$ cat config.mk
export PLATFORM = ihp-sg13g2
export DESIGN_NAME = uart_rx_ctrl
export DESIGN_NICKNAME = d
export VERILOG_FILES = /design/src/rtl/uart_rx_pkg.sv /design/src/rtl/uart_rx_sampler.sv /design/src/rtl/uart_rx_ctrl.sv
export SDC_FILE = /design/constraint.sdc
export NUM_CORES = 1
export LEC_CHECK = 0
export BUFFER_PORTS_ARGS = -buffer_cell sg13g2_buf_2
export CORE_MARGIN = 25
export CORE_UTILIZATION = 55
export CTS_BUF_LIST = sg13g2_buf_4 sg13g2_buf_8
export DETAILED_ROUTE_END_ITERATION = 10
export PLACE_DENSITY = 0.79
export SETUP_SLACK_MARGIN = 0.15
export SLEW_MARGIN = 20
export SYNTH_ARGS = -nofsm -noshare
export SYNTH_HDL_FRONTEND = slang
export SYNTH_SLANG_ARGS = --single-unit
$ cat constraint.sdc
create_clock -name clk -period 2.55 [get_ports clk]
set_input_delay 0.1275 -clock clk [delete_from_list [all_inputs] [get_ports clk]]
set_output_delay 0.1275 -clock clk [all_outputs]
set_load 0.01 [all_outputs]
$ cat src/rtl/uart_rx_pkg.sv
// Shared types and constants for the UART Rx bit-timing controller.
package uart_rx_pkg;

  typedef enum logic [2:0] {
    IDLE,
    START,
    DATA,
    PARITY,
    STOP
  } rx_state_e;

  localparam logic PAR_EVEN = 1'b0;
  localparam logic PAR_ODD  = 1'b1;

  localparam int unsigned PRESCALE_8  = 8;
  localparam int unsigned PRESCALE_16 = 16;
  localparam int unsigned PRESCALE_32 = 32;

  // Two-of-three vote used for each bit's mid-period samples.
  function automatic logic maj3(input logic a, input logic b, input logic c);
    return (a & b) | (a & c) | (b & c);
  endfunction

  function automatic logic prescale_legal(input int unsigned p);
    return (p == PRESCALE_8) || (p == PRESCALE_16) || (p == PRESCALE_32);
  endfunction

endpackage

$ cat src/rtl/uart_rx_sampler.sv
// Captures rx_in at h-1, h, h+1 of each bit and registers the majority vote,
// so sampled_bit is valid from edge_cnt = h+2 onward.
module uart_rx_sampler
  import uart_rx_pkg::*;
#(
  parameter int unsigned CNT_W = 6
) (
  input  logic             clk,
  input  logic             reset,
  input  logic             rx_in,
  input  logic [CNT_W-1:0] edge_cnt,
  input  logic [CNT_W-1:0] half,
  output logic             sampled_bit
);

  logic s0_q;
  logic s1_q;

  always_ff @(posedge clk or negedge reset) begin
    if (!reset) begin
      s0_q        <= 1'b1;
      s1_q        <= 1'b1;
      sampled_bit <= 1'b1;
    end else begin
      if (edge_cnt == half - CNT_W'(1)) s0_q <= rx_in;
      if (edge_cnt == half)             s1_q <= rx_in;
      // Third sample is taken live so the vote lands one cycle earlier.
      if (edge_cnt == half + CNT_W'(1)) sampled_bit <= maj3(s0_q, s1_q, rx_in);
    end
  end

endmodule

$ cat src/rtl/uart_rx_ctrl.sv
// UART Rx bit-timing controller: start qualification, per-bit strobes,
// parity and stop checking. Parity support is built when UART_RX_PARITY_EN is defined.
module uart_rx_ctrl
  import uart_rx_pkg::*;
#(
  parameter int unsigned DATA_W     = 8,
  parameter int unsigned PRESCALE_W = 6
) (
  input  logic                  clk,
  input  logic                  reset,
  input  logic                  rx_in,
  input  logic [PRESCALE_W-1:0] prescale,
  input  logic                  par_en,
  input  logic                  par_typ,
  output logic                  sampled_bit,
  output logic                  deser_en,
  output logic                  data_valid,
  output logic                  par_err,
  output logic                  stp_err
);

  localparam int unsigned BIT_W = (DATA_W > 1) ? $clog2(DATA_W) : 1;

  rx_state_e             state_q, state_d;
  logic [PRESCALE_W-1:0] edge_q, edge_d;
  logic [PRESCALE_W-1:0] p_q, p_d;
  logic [BIT_W-1:0]      bit_q, bit_d;
  logic                  deser_en_d;
  logic                  data_valid_d;
  logic                  stp_err_d;

  logic [PRESCALE_W-1:0] half;
  logic                  bit_end;
  logic                  strobe;

`ifdef UART_RX_PARITY_EN
  logic par_en_q, par_en_d;
  logic par_typ_q, par_typ_d;
  logic run_par_q, run_par_d;
  logic par_err_d;
`else
  logic unused_par_cfg;
  assign unused_par_cfg = ^{par_en, par_typ};
  assign par_err        = 1'b0;
`endif

  assign half    = p_q >> 1;
  assign bit_end = (edge_q == p_q - PRESCALE_W'(1));
  // Decisions are made the cycle before the strobe so outputs are registered into it.
  assign strobe  = (edge_q == half + PRESCALE_W'(2));

  uart_rx_sampler #(
    .CNT_W (PRESCALE_W)
  ) u_sampler (
    .clk         (clk),
    .reset       (reset),
    .rx_in       (rx_in),
    .edge_cnt    (edge_q),
    .half        (half),
    .sampled_bit (sampled_bit)
  );

  always_comb begin
    state_d      = state_q;
    edge_d       = edge_q;
    bit_d        = bit_q;
    p_d          = p_q;
    deser_en_d   = 1'b0;
    data_valid_d = 1'b0;
    stp_err_d    = stp_err;
`ifdef UART_RX_PARITY_EN
    par_en_d     = par_en_q;
    par_typ_d    = par_typ_q;
    run_par_d    = run_par_q;
    par_err_d    = par_err;
`endif

    if (state_q != IDLE) begin
      edge_d = bit_end ? '0 : edge_q + PRESCALE_W'(1);
    end

    case (state_q)
      IDLE: begin
        edge_d = '0;
        bit_d  = '0;
        p_d    = prescale_legal(32'(prescale)) ? prescale : PRESCALE_W'(PRESCALE_8);
`ifdef UART_RX_PARITY_EN
        par_en_d  = par_en;
        par_typ_d = par_typ;
`endif
        // The cycle rx_in is first seen low counts as edge 0 of the start bit.
        if (!rx_in) begin
          state_d   = START;
          edge_d    = PRESCALE_W'(1);
          stp_err_d = 1'b0;
`ifdef UART_RX_PARITY_EN
          run_par_d = 1'b0;
          par_err_d = 1'b0;
`endif
        end
      end

      START: begin
        if (strobe && sampled_bit) begin
          state_d = IDLE;
          edge_d  = '0;
        end else if (bit_end) begin
          state_d = DATA;
        end
      end

      DATA: begin
        if (strobe) begin
          deser_en_d = 1'b1;
`ifdef UART_RX_PARITY_EN
          run_par_d  = run_par_q ^ sampled_bit;
`endif
        end
        if (bit_end) begin
          if (bit_q == BIT_W'(DATA_W - 1)) begin
            bit_d = '0;
`ifdef UART_RX_PARITY_EN
            state_d = par_en_q ? PARITY : STOP;
`else
            state_d = STOP;
`endif
          end else begin
            bit_d = bit_q + BIT_W'(1);
          end
        end
      end

`ifdef UART_RX_PARITY_EN
      PARITY: begin
        if (strobe) begin
          par_err_d = sampled_bit ^ run_par_q ^ (par_typ_q == PAR_ODD);
        end
        if (bit_end) begin
          state_d = STOP;
        end
      end
`endif

      STOP: begin
        // Leaving at mid-stop leaves half a bit to catch a back-to-back start edge.
        if (strobe) begin
          stp_err_d    = ~sampled_bit;
          data_valid_d = sampled_bit & ~par_err;
          state_d      = IDLE;
          edge_d       = '0;
        end
      end

      default: begin
        state_d = IDLE;
        edge_d  = '0;
        bit_d   = '0;
      end
    endcase
  end

  always_ff @(posedge clk or negedge reset) begin
    if (!reset) begin
      state_q    <= IDLE;
      edge_q     <= '0;
      bit_q      <= '0;
      p_q        <= PRESCALE_W'(PRESCALE_8);
      deser_en   <= 1'b0;
      data_valid <= 1'b0;
      stp_err    <= 1'b0;
`ifdef UART_RX_PARITY_EN
      par_en_q   <= 1'b0;
      par_typ_q  <= PAR_EVEN;
      run_par_q  <= 1'b0;
      par_err    <= 1'b0;
`endif
    end else begin
      state_q    <= state_d;
      edge_q     <= edge_d;
      bit_q      <= bit_d;
      p_q        <= p_d;
      deser_en   <= deser_en_d;
      data_valid <= data_valid_d;
      stp_err    <= stp_err_d;
`ifdef UART_RX_PARITY_EN
      par_en_q   <= par_en_d;
      par_typ_q  <= par_typ_d;
      run_par_q  <= run_par_d;
      par_err    <= par_err_d;
`endif
    end
  end

endmodule
# ---- Word level (Yosys, flattened, before mapping)
# Cells that the tools add are included.
dict set report word_totals {
  regBits 24
  output_inout_bits 5
  wordCells 74
}
dict set report classes {
  n_addsub 6
  n_eq_ne 17
  n_mux 24
  bitwise 7
  n_reduce_logical 10
}
# op n
set ops {}
lappend ops {{$mux 6} 5}
lappend ops {{$eq 6x6->1} 4}
lappend ops {{$mux 3} 8}
lappend ops {{$pmux 6 s4} 1}
lappend ops {{$pmux 3 s4} 1}
lappend ops {{$ne 2x2->1 const B} 4}
lappend ops {{$mux 1} 7}
lappend ops {{$add 5x1->6 const B} 1}
lappend ops {{$add 5x2->6 const B} 1}
lappend ops {{$add 6x1->6 const B} 1}
lappend ops {{$eq 3x3->1 const B} 2}
lappend ops {{$eq 6x4->1 const B} 1}
lappend ops {{$eq 6x5->1} 1}
lappend ops {{$eq 6x5->1 const B} 1}
lappend ops {{$eq 6x6->1 const B} 1}
lappend ops {{$pmux 3 s2} 1}
lappend ops {{$sub 5x1->6 const B} 1}
lappend ops {{$sub 6x1->6 const B} 1}
lappend ops {{$reduce_and 5->1} 1}
lappend ops {{$add 3x1->3 const B} 1}
lappend ops {{$and 1x1->1} 3}
lappend ops {{$eq 3x1->1 const B} 1}
lappend ops {{$eq 3x2->1 const B} 1}
lappend ops {{$logic_not 3->1} 1}
lappend ops {{11 further kinds} 14}

# ---- Logic depth before layout (Yosys ltp)
# Gate-level depths: netlist (run 1).
dict set report logic_depth {
  depth_word 6
  ltp_mapped 8
  ltp_nobuf 6
}

# ---- Hierarchy
# Synthesis (run 1) repeated with hierarchy kept, for this count alone.
dict set report unflattened {
  hier_cells 175
  hier_area_um2 2592.6
}
# mod instances cells_each area_per_inst_um2 seq_area_each_um2
set modules_own_cells {}
lappend modules_own_cells {uart_rx_ctrl 1 116 1836.1 881.8}
lappend modules_own_cells {uart_rx_sampler 1 59 756.5 147.0}

# ---- Least setup slack after synthesis (run 1)
# OpenSTA, ideal clock, no wires.
dict set report synth_path {
  kind {reg2reg}
  startpoint {register edge_q[5]}
  endpoint {register state_q[1]}
  t_arrival_ns 1.129
  t_required_ns 2.426
  path_slack_ns 1.297
  stages_incl_launch_ff 7
  n_path_buf 0
  synth_period_minus_slack_ns 1.253
  path_cell_list {dfrbpq_1 > xor2_1 > mux2_1 > o21ai_1 > nand3_1 > o21ai_1 > o21ai_1}
}
dict set report synth_via {
  elab_chain_cells 4
  word_cells_on_any_way 9
  classes_between {5 x eq/ne; 2 x mux; 2 x reduce/logical}
}
# element line_no
set synth_lines {}
lappend synth_lines {{start, declared} uart_rx_ctrl.sv:25} ;# logic [PRESCALE_W-1:0] edge_q, edge_d;
lappend synth_lines {{start signal, assigned} uart_rx_ctrl.sv:179} ;# edge_q <= edge_d;
lappend synth_lines {{$eq 6x6->1} uart_rx_ctrl.sv:50} ;# assign strobe = (edge_q == half + PRESCALE_W'(2));
lappend synth_lines {{$logic_and 1x1->1} uart_rx_ctrl.sv:104} ;# if (strobe && sampled_bit) begin
lappend synth_lines {{$ne 3x3->1 (no line) / $mux 3 (equally long branches)} -}
lappend synth_lines {{$reduce_and 5->1 (no line) / $pmux 3 s4 (equally long branches)} -}
lappend synth_lines {{end signal, assigned} uart_rx_ctrl.sv:178} ;# state_q <= state_d;
lappend synth_lines {{end, declared} uart_rx_ctrl.sv:24} ;# rx_state_e state_q, state_d;
# Several ways; a longest one is shown, not always the timed one.
# A chain may end at the register's enable or synchronous reset.

# ---- Worst setup path after layout (run 1)
dict set report layout_path {
  startpoint {register edge_q[4]}
  endpoint {register edge_q[0]}
}
dict set report layout_via {
  elab_chain_cells 5
  word_cells_on_any_way 8
  classes_between {2 x eq/ne; 5 x mux; 1 x reduce/logical}
}
# element line_no
set layout_lines {}
lappend layout_lines {{$eq 6x6->1} uart_rx_ctrl.sv:48} ;# assign bit_end = (edge_q == p_q - PRESCALE_W'(1));
lappend layout_lines {{$mux 6} uart_rx_ctrl.sv:79} ;# edge_d = bit_end ? '0 : edge_q + PRESCALE_W'(1);
lappend layout_lines {{$mux 6} uart_rx_ctrl.sv:78} ;# if (state_q != IDLE) begin
lappend layout_lines {{$mux 6 (on tied branches)} {uart_rx_ctrl.sv:146, uart_rx_ctrl.sv:104}}
lappend layout_lines {{$pmux 6 s4 *} uart_rx_ctrl.sv:82} ;# case (state_q)
lappend layout_lines {{net edge_d[0]} uart_rx_ctrl.sv:25}
# The timed path passes the listed nets; every way through them passes the cells marked *.

==> key figures, run 1 <==
Hold path
  • Hold_sp: prescale[5]
  • Worst Hold Class: input port to flip-flop

Synth
  • Predominant post-synthesis flop cell: dfrbpq_1
  • Yosys reg bits: 21
  • Largest family of logic cells by synthesized area: simple AND/OR/NAND/NOR gates
  • Post-Syn Area per Cell: 15.42 sq um
  • Gate Count Post-Synth: 147
  • Area contributors post-synth: dfrbpq_1, o21ai_1, nand2_1
  • Library cell with the largest summed area after synthesis: dfrbpq_1
  • Sequential fraction of the synthesis area: 0.4540
  • Number of library cell types mapped by synthesis: 28
  • Synth warn: 1
  • Compound-Gate Fraction of Synth Area: 0.1353
  • Synth Cell Area: 2266 sq um
  • Post-synthesis simple-gate area fraction: 0.2490
  • Mux cell area share after synthesis: 0.03203
  • Yosys top cell area share: 0.4540
  • Xor/xnor cell area share of the yosys netlist: 0.06405
  • Syn nets: 158

Floorplanning
  • Core area: 3832 sq um
  • Ports: 16
  • Die area: 13040 sq um
  • Well tap count: 0
  • Die height: 114.2 um
  • FP Rows: 16
  • Die X: 114.2 um
  • Initial Util: 0.5914

Worst setup path
  • Max FO, Critical Path: 6
  • Setup crit start kind: flip-flop
  • Crit-path max cell delay: 0.32 ns
  • CP Capture Type: flip-flop
  • Worst EP required: 2.62 ns
  • RR Startpoint: edge_q[4]
  • Crit Path Category: flip-flop to flip-flop
  • Top delay family on crit path: simple AND/OR/NAND/NOR gates
  • Worst path slowest cell: a22oi_1
  • Critical path origin: edge_q[4]
  • CP Cell Sequence: buf_1 > xor2_1 > nor4_1 > nand3b_1 > a22oi_1 > o21ai_1
  • Critical path arrival: 1.60 ns
  • CP Buf/Inv Count: 1

Detailed routing
  • Wire length on Metal4: 40 um
  • Wirelength per Cell: 21.87 um
  • DRT Pass-1 Iters: 4
  • Antenna violation net count after detailed routing: 0
  • Drt total wl: 3586 um
  • Vias per cell: 6.384
  • Metal3 routed wirelength: 1504 um
  • Wl on Metal2: 2040 um
  • DR vias: 1047
  • DRC: 0
  • Top Layer Used: Metal4
  • DRT iter0 DRCs: 94

Timing
  • Relative slew slack: 0.8620
  • Least-Margin Pin Slew: 0.3460 ns
  • Final min period: 1.529 ns
  • RSZ-0062 raised after global routing: no
  • Final Max Slew Viols: 0
  • F_max: 653.8 MHz
  • Clk_skew: 0.005617 ns
  • Final Hold Vio Count: 0
  • Worst setup margin: 1.021 ns
  • Max-fanout violation count: 0
  • Period utilization: 0.5998
  • Final setup violation count: 0
  • TNS Setup: 0 ns

Final layout
  • Diode count: 0
  • Share of post-route cells with drive strength above 1: 0.1159
  • Most common cell after layout, fill and taps aside: dfrbpq_1
  • Final core occ: 0.6269
  • Layout Nets: 174
  • Highest-count cells in the layout ignoring fill and taps: dfrbpq_1, nand2_1, o21ai_1
  • Synth-to-layout area growth: 6.005%

Clocking
  • CTS Buf Count: 5
  • CTS Hold Bufs: 0
  • Post-CTS Setup Bufs: 0
  • Worst-skew pair later-pin latency: 0.19 ns
  • Reg clk slew, reported paths: 0.05 ns
  • TritonCTS clock tree: done
  • CTS Buffer Depth: 2
  • CTS Sinks: 21
  • Clock root cell: buf_4
  • H-tree levels: 2
  • Post-CTS Resized: 0

Pwr
  • Worst IR drop on VDD: 4236 uV
  • Internal power: 0.7097 mW
  • Switch share: 0.2531
  • P_sw: 0.2406 mW
  • Combinational power share: 0.233
  • Clk network pwr share: 0.158
  • Pleak: 98.49 nW
  • Pwr Total: 0.9504 mW
  • Pwr Density: 395.6 nW/um^2
  • Sequential Power Share: 0.610

Global routing
  • Initial antenna violation count: 0
  • First-pass GRT wire length: 5983 um
  • Pin count of the biggest net entering global routing: 9
  • Number of global-route vias before repair: 1012
  • Total GRT Usage: 0.04259
  • Gr ovfl total: 0

Place
  • Pre-CTS setup slack: 1.028 ns
  • GP Congestion: 0.5059
  • I/O Buffers: 12
  • Post-DP HPWL: 2791 um

Run
  • Max Cap Viol: 0

Outcome
  • Outcome: finished clean
==> metal layers <==
layer	vias up	GRT usage
Metal1	551	-
Metal2	478	0.1132
Metal3	18	0.06309
Metal4	0	0
Metal5	-	0
==> stage by stage <==
stage	std cells	hold WS (ns)	cell area (sq um)
finish	164	0.1350	2402
global route	164	0.1410	2402
CTS	164	0.1301	2402
detailed placement	156	0.3106	2313
global placement	156	0.3017	2313
floorplan	147	0.2245	2266
==> synthesized netlist by cell type (all sizes together), types with 3 or more instances <==
cell     n
and2     5
inv      8
nor2     8
nor3     5
mux2     4
nand2   17
xnor2    3
nor2b    7
o21ai   17
nand4    5
buf      8
nand2b   5
a21oi   10
xor2     7
dfrbpq  21
nand3    3
nor4     3
==> state kept, by name, indices dropped and copies added, names as in the netlist <==
signal / flops
bit_q: 3
u_sampler.s0_q: 1
data_valid: 1
stp_err: 1
edge_q: 6
p_q: 3
u_sampler.sampled_bit: 1
state_q: 3
u_sampler.s1_q: 1
deser_en: 1
==> worst paths after layout <==
kind | cells after the start | end | slack (ns)
max | 6 | edge_q[0] | 1.02
min | 3 | p_q[5] | 0.13
max reg2reg | 6 | edge_q[0] | 1.02
min reg2reg | 2 | stp_err | 0.33
max in group asynchronous | 2 | p_q[4] | 2.09
min in group asynchronous | 1 | bit_q[1] | 0.17
==> power groups by stage <==
stage                     Sequential [mW]  Combinational, mW  Clock [mW]
after global placement              0.582              0.213           0
after detailed placement            0.585              0.219           0
after floorplan                     0.564              0.191           0
final                               0.579              0.221       0.150
after global routing                0.588              0.255       0.164
after CTS                           0.579              0.221       0.152
==> tightest hold or removal path, stage by stage <==
cell,delay (ns)
buf_2,0.06
nand2b_1,0.05
o21ai_1,0.05
==> area by class of cell <==
type	count	area (sq um)
fillers	208	1430
multi-input cells	109	1089
flip-flops and latches	21	1029
repair buffers	17	145.2
clock buffers	5	72.58
inverters	8	43.55
clock inverters	3	16.33
tie cells	1	7.258
==> cell families (layout without fill, tap and decap cells) <==
kind of cell              Yosys count  after routing
buffers and inverters              16             33
other                               1              1
muxes                               4              4
xor gates and xnor gates           10             10
AOI/OAI and AO/OA                  32             32
and+or+nand+nor                    63             63
DFF                                21             21
(Power assumes the default switching activity.)
==> run 2: changes to the inputs <==
--- a/config.mk
+++ b/config.mk
@@ -5,12 +5,13 @@
 export SDC_FILE = /design/constraint.sdc
 export NUM_CORES = 1
 export LEC_CHECK = 0
+export ABC_AREA = 1
 export BUFFER_PORTS_ARGS = -buffer_cell sg13g2_buf_2
 export CORE_MARGIN = 25
-export CORE_UTILIZATION = 55
+export CORE_UTILIZATION = 53
 export CTS_BUF_LIST = sg13g2_buf_4 sg13g2_buf_8
 export DETAILED_ROUTE_END_ITERATION = 10
-export PLACE_DENSITY = 0.79
+export PLACE_DENSITY = 0.8
 export SETUP_SLACK_MARGIN = 0.15
 export SLEW_MARGIN = 20
 export SYNTH_ARGS = -nofsm -noshare
==> constraint.sdc (replaced) <==
create_clock -name clk -period 1.3 [get_ports clk]
set_input_delay 0.065 -clock clk [delete_from_list [all_inputs] [get_ports clk]]
set_output_delay 0.065 -clock clk [all_outputs]
set_load 0.01 [all_outputs]
==> run 2 against run 1 <==
Effect of this change: cell area is 8.7% higher; maximum frequency is 24% higher; routed wire length is 13% higher; register-to-register slack worse by 0.95 ns; count of clock-buffer cells in the layout stayed put; worst hold slack worse by 0.083 ns; setup slack worse by 0.95 ns; critical path depth is 3 higher; area after synthesis is 3.6% lower; combinational power grew to 3.5 times the previous value; sequential cell count stayed put.
==> key figures, run 2 <==
Outcome
  • Outcome: finished clean

Detailed routing
  • Drt total wl: 4055 um
  • DRT Pass-1 Iters: 4
  • DRC: 0
  • Vias per cell: 5.726
  • Antenna violation net count after detailed routing: 0
  • DRT iter0 DRCs: 88
  • DR vias: 1128
  • Wirelength per Cell: 20.58 um

Global routing
  • Gr ovfl total: 0
  • Pin count of the biggest net entering global routing: 9
  • First-pass GRT wire length: 6040 um
  • Total GRT Usage: 0.04308
  • Initial antenna violation count: 0
  • Number of global-route vias before repair: 993

Floorplanning
  • Initial Util: 0.5701
  • Ports: 16
  • Die height: 114.2 um
  • Core area: 3832 sq um
  • Well tap count: 0
  • Die X: 114.2 um
  • FP Rows: 16
  • Die area: 13040 sq um

Final layout
  • Highest-count cells in the layout ignoring fill and taps: buf_1, inv_1, nand2_1, dfrbpq_1, buf_2
  • Synth-to-layout area growth: 19.52%
  • Most common cell after layout, fill and taps aside: buf_1
  • Non-Filler Instances: 197
  • Max reg flops: 6
  • Share of post-route cells with drive strength above 1: 0.2487
  • Fill count: 172
  • Final core occ: 0.6813
  • Reg with most FFs: edge_q
  • Layout Nets: 207
  • Diode count: 0

Synth
  • Synth warn: 1
  • Yosys top cell area share: 0.4709
  • Yosys reg bits: 21
  • Predominant post-synthesis flop cell: dfrbpq_1
  • Library cell with the largest summed area after synthesis: dfrbpq_1
  • Synth top cells by count: dfrbpq_1, nand2_1, inv_1, nor2_1
  • Post-Syn Area per Cell: 14.56 sq um
  • Gate Count Post-Synth: 150
  • Number of library cell types mapped by synthesis: 25
  • Area contributors post-synth: dfrbpq_1, nand2_1, nor2_1
  • Synth Cell Area: 2185 sq um
  • Sequential fraction of the synthesis area: 0.4709
  • Syn nets: 161

Clocking
  • Clock root cell: buf_4
  • CTS Sinks: 21
  • CTS Hold Bufs: 0
  • CTS Buffer Depth: 2
  • TritonCTS clock tree: done
  • Reg clk slew, reported paths: 0.04 ns
  • Worst-skew pair later-pin latency: 0.19 ns
  • CTS Buf Count: 5
  • H-tree levels: 2

Timing
  • Clk_skew: 0.002768 ns
  • Relative slew slack: 0.9149
  • Final setup violation count: 0
  • RSZ-0062 raised after global routing: yes
  • Least-Margin Pin Slew: 0.2133 ns
  • Period utilization: 0.9469
  • Max-fanout violation count: 0
  • Final Hold Vio Count: 0
  • Final Max Slew Viols: 0
  • F_max: 812.3 MHz
  • Final min period: 1.231 ns

Worst setup path
  • Most frequent CP cell: nand2_2
  • Critical path arrival: 1.30 ns
  • Setup crit start kind: flip-flop
  • Worst path slowest cell: dfrbpq_2
  • CP Capture Type: flip-flop
  • Worst EP required: 1.37 ns
  • Crit Path Category: flip-flop to flip-flop
  • CP Cell Sequence: xnor2_1 > nand2_2 > nor2b_2 > nand3_1 > nand2_2 > inv_2 > o21ai_1 > buf_2 > a21oi_2
  • Crit-path max cell delay: 0.22 ns
  • Max FO, Critical Path: 6

Pwr
  • Sequential Power Share: 0.546
  • Clk network pwr share: 0.125
  • P_sw: 0.6500 mW
  • Internal power: 1.670 mW
  • Combinational power share: 0.329
  • Pwr Density: 888.8 nW/um^2
  • Pleak: 93.99 nW
  • Switch share: 0.2801
  • Worst IR drop on VDD: 13120 uV

Place
  • Post-DP HPWL: 2999 um
  • I/O Buffers: 12
  • Cell Count Post-Placement: 172
  • GP Congestion: 0.4961

Hold path
  • Worst Hold Class: input port to flip-flop

Run
  • Max Cap Viol: 0
## run 2: power groups by stage
stage	registers (mW)	logic, mW	clock network (mW)
2_1_floorplan	1.25	0.470	0
3_3_place_gp	1.25	0.600	0
3_5_place_dp	1.25	0.641	0
4_1_cts	1.25	0.670	0.296
5_1_grt	1.29	0.841	0.319
6_report	1.27	0.764	0.289
## run 2: area by class of cell
| cell class | count | area (sq um) | area share |
|---|---|---|---|
| Clock buffer | 5 | 72.58 | 0.02780 |
| Multi-Input combinational cell | 104 | 1007 | 0.3857 |
| Clock inverter | 3 | 16.33 | 0.006254 |
| Sequential cell | 21 | 1038 | 0.3975 |
| Timing Repair Buffer | 41 | 342.9 | 0.1313 |
| Tie cell | 1 | 7.258 | 0.002780 |
| Inverter | 22 | 127.0 | 0.04864 |
## run 2: cell families (layout without fill, tap and decap cells)
group / count (synthesis) / count (layout) / synth area share
xor+xnor: 10 / 10 / 0.06645
compound gates: 22 / 22 / 0.09467
other cells: 1 / 1 / 0.003322
buf+inv: 24 / 71 / 0.08140
simple gates: 72 / 72 / 0.2832
flops: 21 / 21 / 0.4709
## run 2: worst max-delay path, delay by kind of cell, from the launching register on
| family | cells | cell delay (ns) |
|---|---|---|
| AO/OA/AOI/OAI | 2 | 0.14 |
| AND/OR/NAND/NOR | 4 | 0.42 |
| flip-flops | 1 | 0.22 |
| XOR/XNOR | 1 | 0.18 |
| buffers and inverters | 2 | 0.17 |
## run 2: timing repair
action,in CTS,in global routing
pin swaps,3,12
resized for setup,7,14
setup buffers,3,14
setup endpoints to repair,12,13
## run 2: layer usage
metal | global-route usage | wire length [um]
Metal2 | 0.1281 | 2381
Metal5 | 0 | 0
Metal4 | 0 | 149
Metal3 | 0.05342 | 1524
## run 2: final timing paths
kind                           startpoint              to  slack [ns]  cells after the start
min reg2reg                u_sampler.s0_q  u_sampler.s0_q        0.30                      2
min in group asynchronous           reset       edge_q[1]        0.13                      1
max                                p_q[4]       edge_q[0]        0.07                      9
min                                 rx_in  u_sampler.s0_q        0.05                      2
max in group asynchronous           reset      state_q[2]        0.89                      2
max reg2reg                        p_q[4]       edge_q[0]        0.07                      9
## run 2: metrics by stage
stage / setup WS (ns) / cell area [sq um] / total power [mW] / TNS [ns] / hold slack, ns
global route: -0.001690 / 2611 / 2.446 / -0.001690 / 0.05355
finish: 0.06898 / 2611 / 2.321 / 0 / 0.05207
CTS: 0.1357 / 2455 / 2.213 / 0 / 0.05097
detailed placement: 0.01649 / 2328 / 1.895 / 0 / 0.2506
floorplan: 0.1561 / 2185 / 1.719 / 0 / 0.1464
global placement: 0.1057 / 2328 / 1.848 / 0 / 0.2409
==> run 3: changes to the inputs <==
==> constraint.sdc (replaced) <==
create_clock -name clk -period 1.3 [get_ports clk]
set_input_delay 0.26 -clock clk [delete_from_list [all_inputs] [get_ports clk]]
set_output_delay 0.26 -clock clk [all_outputs]
set_load 0.01 [all_outputs]
==> run 3 against run 2 <==
Effect of this change: register-to-register slack hardly changed; sequential share of layout area is 0.26 points lower; setup slack better by 0.0041 ns; clock skew is 0.0046 ns higher; global-route usage is 0.67 points higher; routed wire length is 13% higher; via count is 5.4% higher; critical endpoint unchanged; largest power group unchanged; highest routed layer unchanged.
==> key figures, run 3 (synthesis gave the netlist of run 2 again) <==
Place
  • Post-DP HPWL: 3118 um
  • GP Congestion: 0.5010
  • Pre-CTS setup slack: 0.001390 ns
  • I/O Buffers: 12
  • Cell Count Post-Placement: 172
  • DP Area: 2328 sq um

Worst setup path
  • CP Capture Type: flip-flop
  • Most frequent CP cell: nand2_2
  • Top delay family on crit path: simple AND/OR/NAND/NOR gates
  • CP Cell Sequence: xor2_1 > nand2_2 > nor2b_2 > nand3_1 > nand2_2 > inv_2 > o21ai_1 > buf_2 > a21oi_2
  • Crit-path max cell delay: 0.22 ns
  • Worst path slowest cell: dfrbpq_2
  • Setup crit start kind: flip-flop
  • CP Buf/Inv Count: 2
  • Worst EP required: 1.38 ns
  • Max FO, Critical Path: 6
  • Critical path arrival: 1.31 ns
  • Crit Path Category: flip-flop to flip-flop

Detailed routing
  • Top Layer Used: Metal4
  • Drt total wl: 4572 um
  • DRT Pass-1 Iters: 4
  • DR vias: 1189
  • Antenna violation net count after detailed routing: 0
  • DRT iter0 DRCs: 104
  • Metal3 routed wirelength: 1650 um
  • Vias per cell: 6.005
  • Wl on Metal2: 2353 um
  • DRC: 0
  • Wire length on Metal4: 568 um
  • Wirelength per Cell: 23.09 um

Timing
  • RSZ-0062 raised after global routing: yes
  • Final Hold Vio Count: 0
  • Least-Margin Pin Slew: 0.2204 ns
  • Final setup violation count: 0
  • Max-fanout violation count: 0
  • Period utilization: 0.9438
  • Final Max Slew Viols: 0
  • TNS Setup: 0 ns
  • Relative slew slack: 0.9121
  • F_max: 815.1 MHz
  • Clk_skew: 0.007370 ns
  • Final min period: 1.227 ns
  • Worst setup margin: 0.07308 ns

Run
  • Max Cap Viol: 0

Global routing
  • Number of global-route vias before repair: 1156
  • Gr ovfl total: 0
  • Total GRT Usage: 0.04981
  • Initial antenna violation count: 0
  • Pin count of the biggest net entering global routing: 9
  • First-pass GRT wire length: 6991 um

Final layout
  • Synth-to-layout area growth: 20.10%
  • Share of post-route cells with drive strength above 1: 0.2576
  • Most common cell after layout, fill and taps aside: buf_1
  • Non-Filler Instances: 198
  • Design Area, Final: 2624 sq um
  • Highest-count cells in the layout ignoring fill and taps: buf_1, inv_1, dfrbpq_1, buf_2, nand2_1
  • Fill count: 177
  • Max reg flops: 6
  • Diode count: 0
  • Reg with most FFs: edge_q
  • Layout Nets: 208

Pwr
  • Pwr Total: 2.378 mW
  • Pwr Density: 906.5 nW/um^2
  • Worst IR drop on VDD: 6853 uV
  • Pleak: 92.35 nW

Floorplanning
  • Die area: 13040 sq um
  • Ports: 16
  • FP Rows: 16
  • Die X: 114.2 um
  • Well tap count: 0
  • Die height: 114.2 um
  • Core area: 3832 sq um
  • Initial Util: 0.5701

Clocking
  • Worst-skew pair later-pin latency: 0.20 ns
  • Clock root cell: buf_4
  • CTS Buffer Depth: 2
  • Reg clk slew, reported paths: 0.05 ns
  • TritonCTS clock tree: done
  • H-tree levels: 2
  • CTS Buf Count: 5
  • CTS Sinks: 21

Hold path
  • Worst Hold Class: input port to flip-flop

Outcome
  • Outcome: finished clean
==> run 3: per-layer routing <==
layer,up-vias,track usage
Metal1,594,-
Metal4,0,0.01046
Metal5,-,0
Metal3,94,0.06422
Metal2,501,0.1345
==> run 3: report_power, final <==
part           internal, mW  switching, mW
Combinational         0.381          0.432
Clock                 0.149          0.151
Sequential             1.16          0.103
Total                  1.69          0.686
==> run 3: path summary, 6_finish.rpt <==
path,start,to,slack (ns),depth (start not counted)
max,p_q[3],edge_q[0],0.07,9
max reg2reg,p_q[3],edge_q[0],0.07,9
min,rx_in,u_sampler.s0_q,0.24,2
min reg2reg,stp_err,stp_err,0.30,2
min in group asynchronous,reset,edge_q[1],0.32,1
max in group asynchronous,reset,state_q[2],0.68,2
==> run 3: what timing repair did <==
action / CTS / global route
pin swaps: 4 / 11
setup endpoints to repair: 12 / 14
setup buffers: 12 / 6
resized for setup: 15 / 8
hold buffers: 0 / 0
endpoints found under the hold margin: 0 / 0
==> run 3: layout make-up <==
class                   instances  area (sq um)  area share
clock buffers                   5         72.58     0.02766
multi-input cells             104          1011      0.3852
repair buffers                 42         352.0      0.1342
inverters                      22         128.8     0.04910
flip-flops and latches         21          1036      0.3949
tie cells                       1         7.258    0.002766
clock inverters                 3         16.33    0.006224
==> run 3: worst reg2reg max path, stage by stage (launching register included) <==
cell	delay, ns
dfrbpq_2	0.22
xor2_1	0.18
nand2_2	0.09
nor2b_2	0.09
nand3_1	0.14
nand2_2	0.08
inv_2	0.04
o21ai_1	0.09
buf_2	0.13
a21oi_2	0.06
==> run 3: metrics by stage <==
step,utilization,hold slack (ns)
CTS,0.6671,0.2311
detailed placement,0.6075,0.2898
global placement,0.6075,0.2830
floorplan,-,0.2678
global route,0.6847,0.2343
finish,0.6847,0.2425
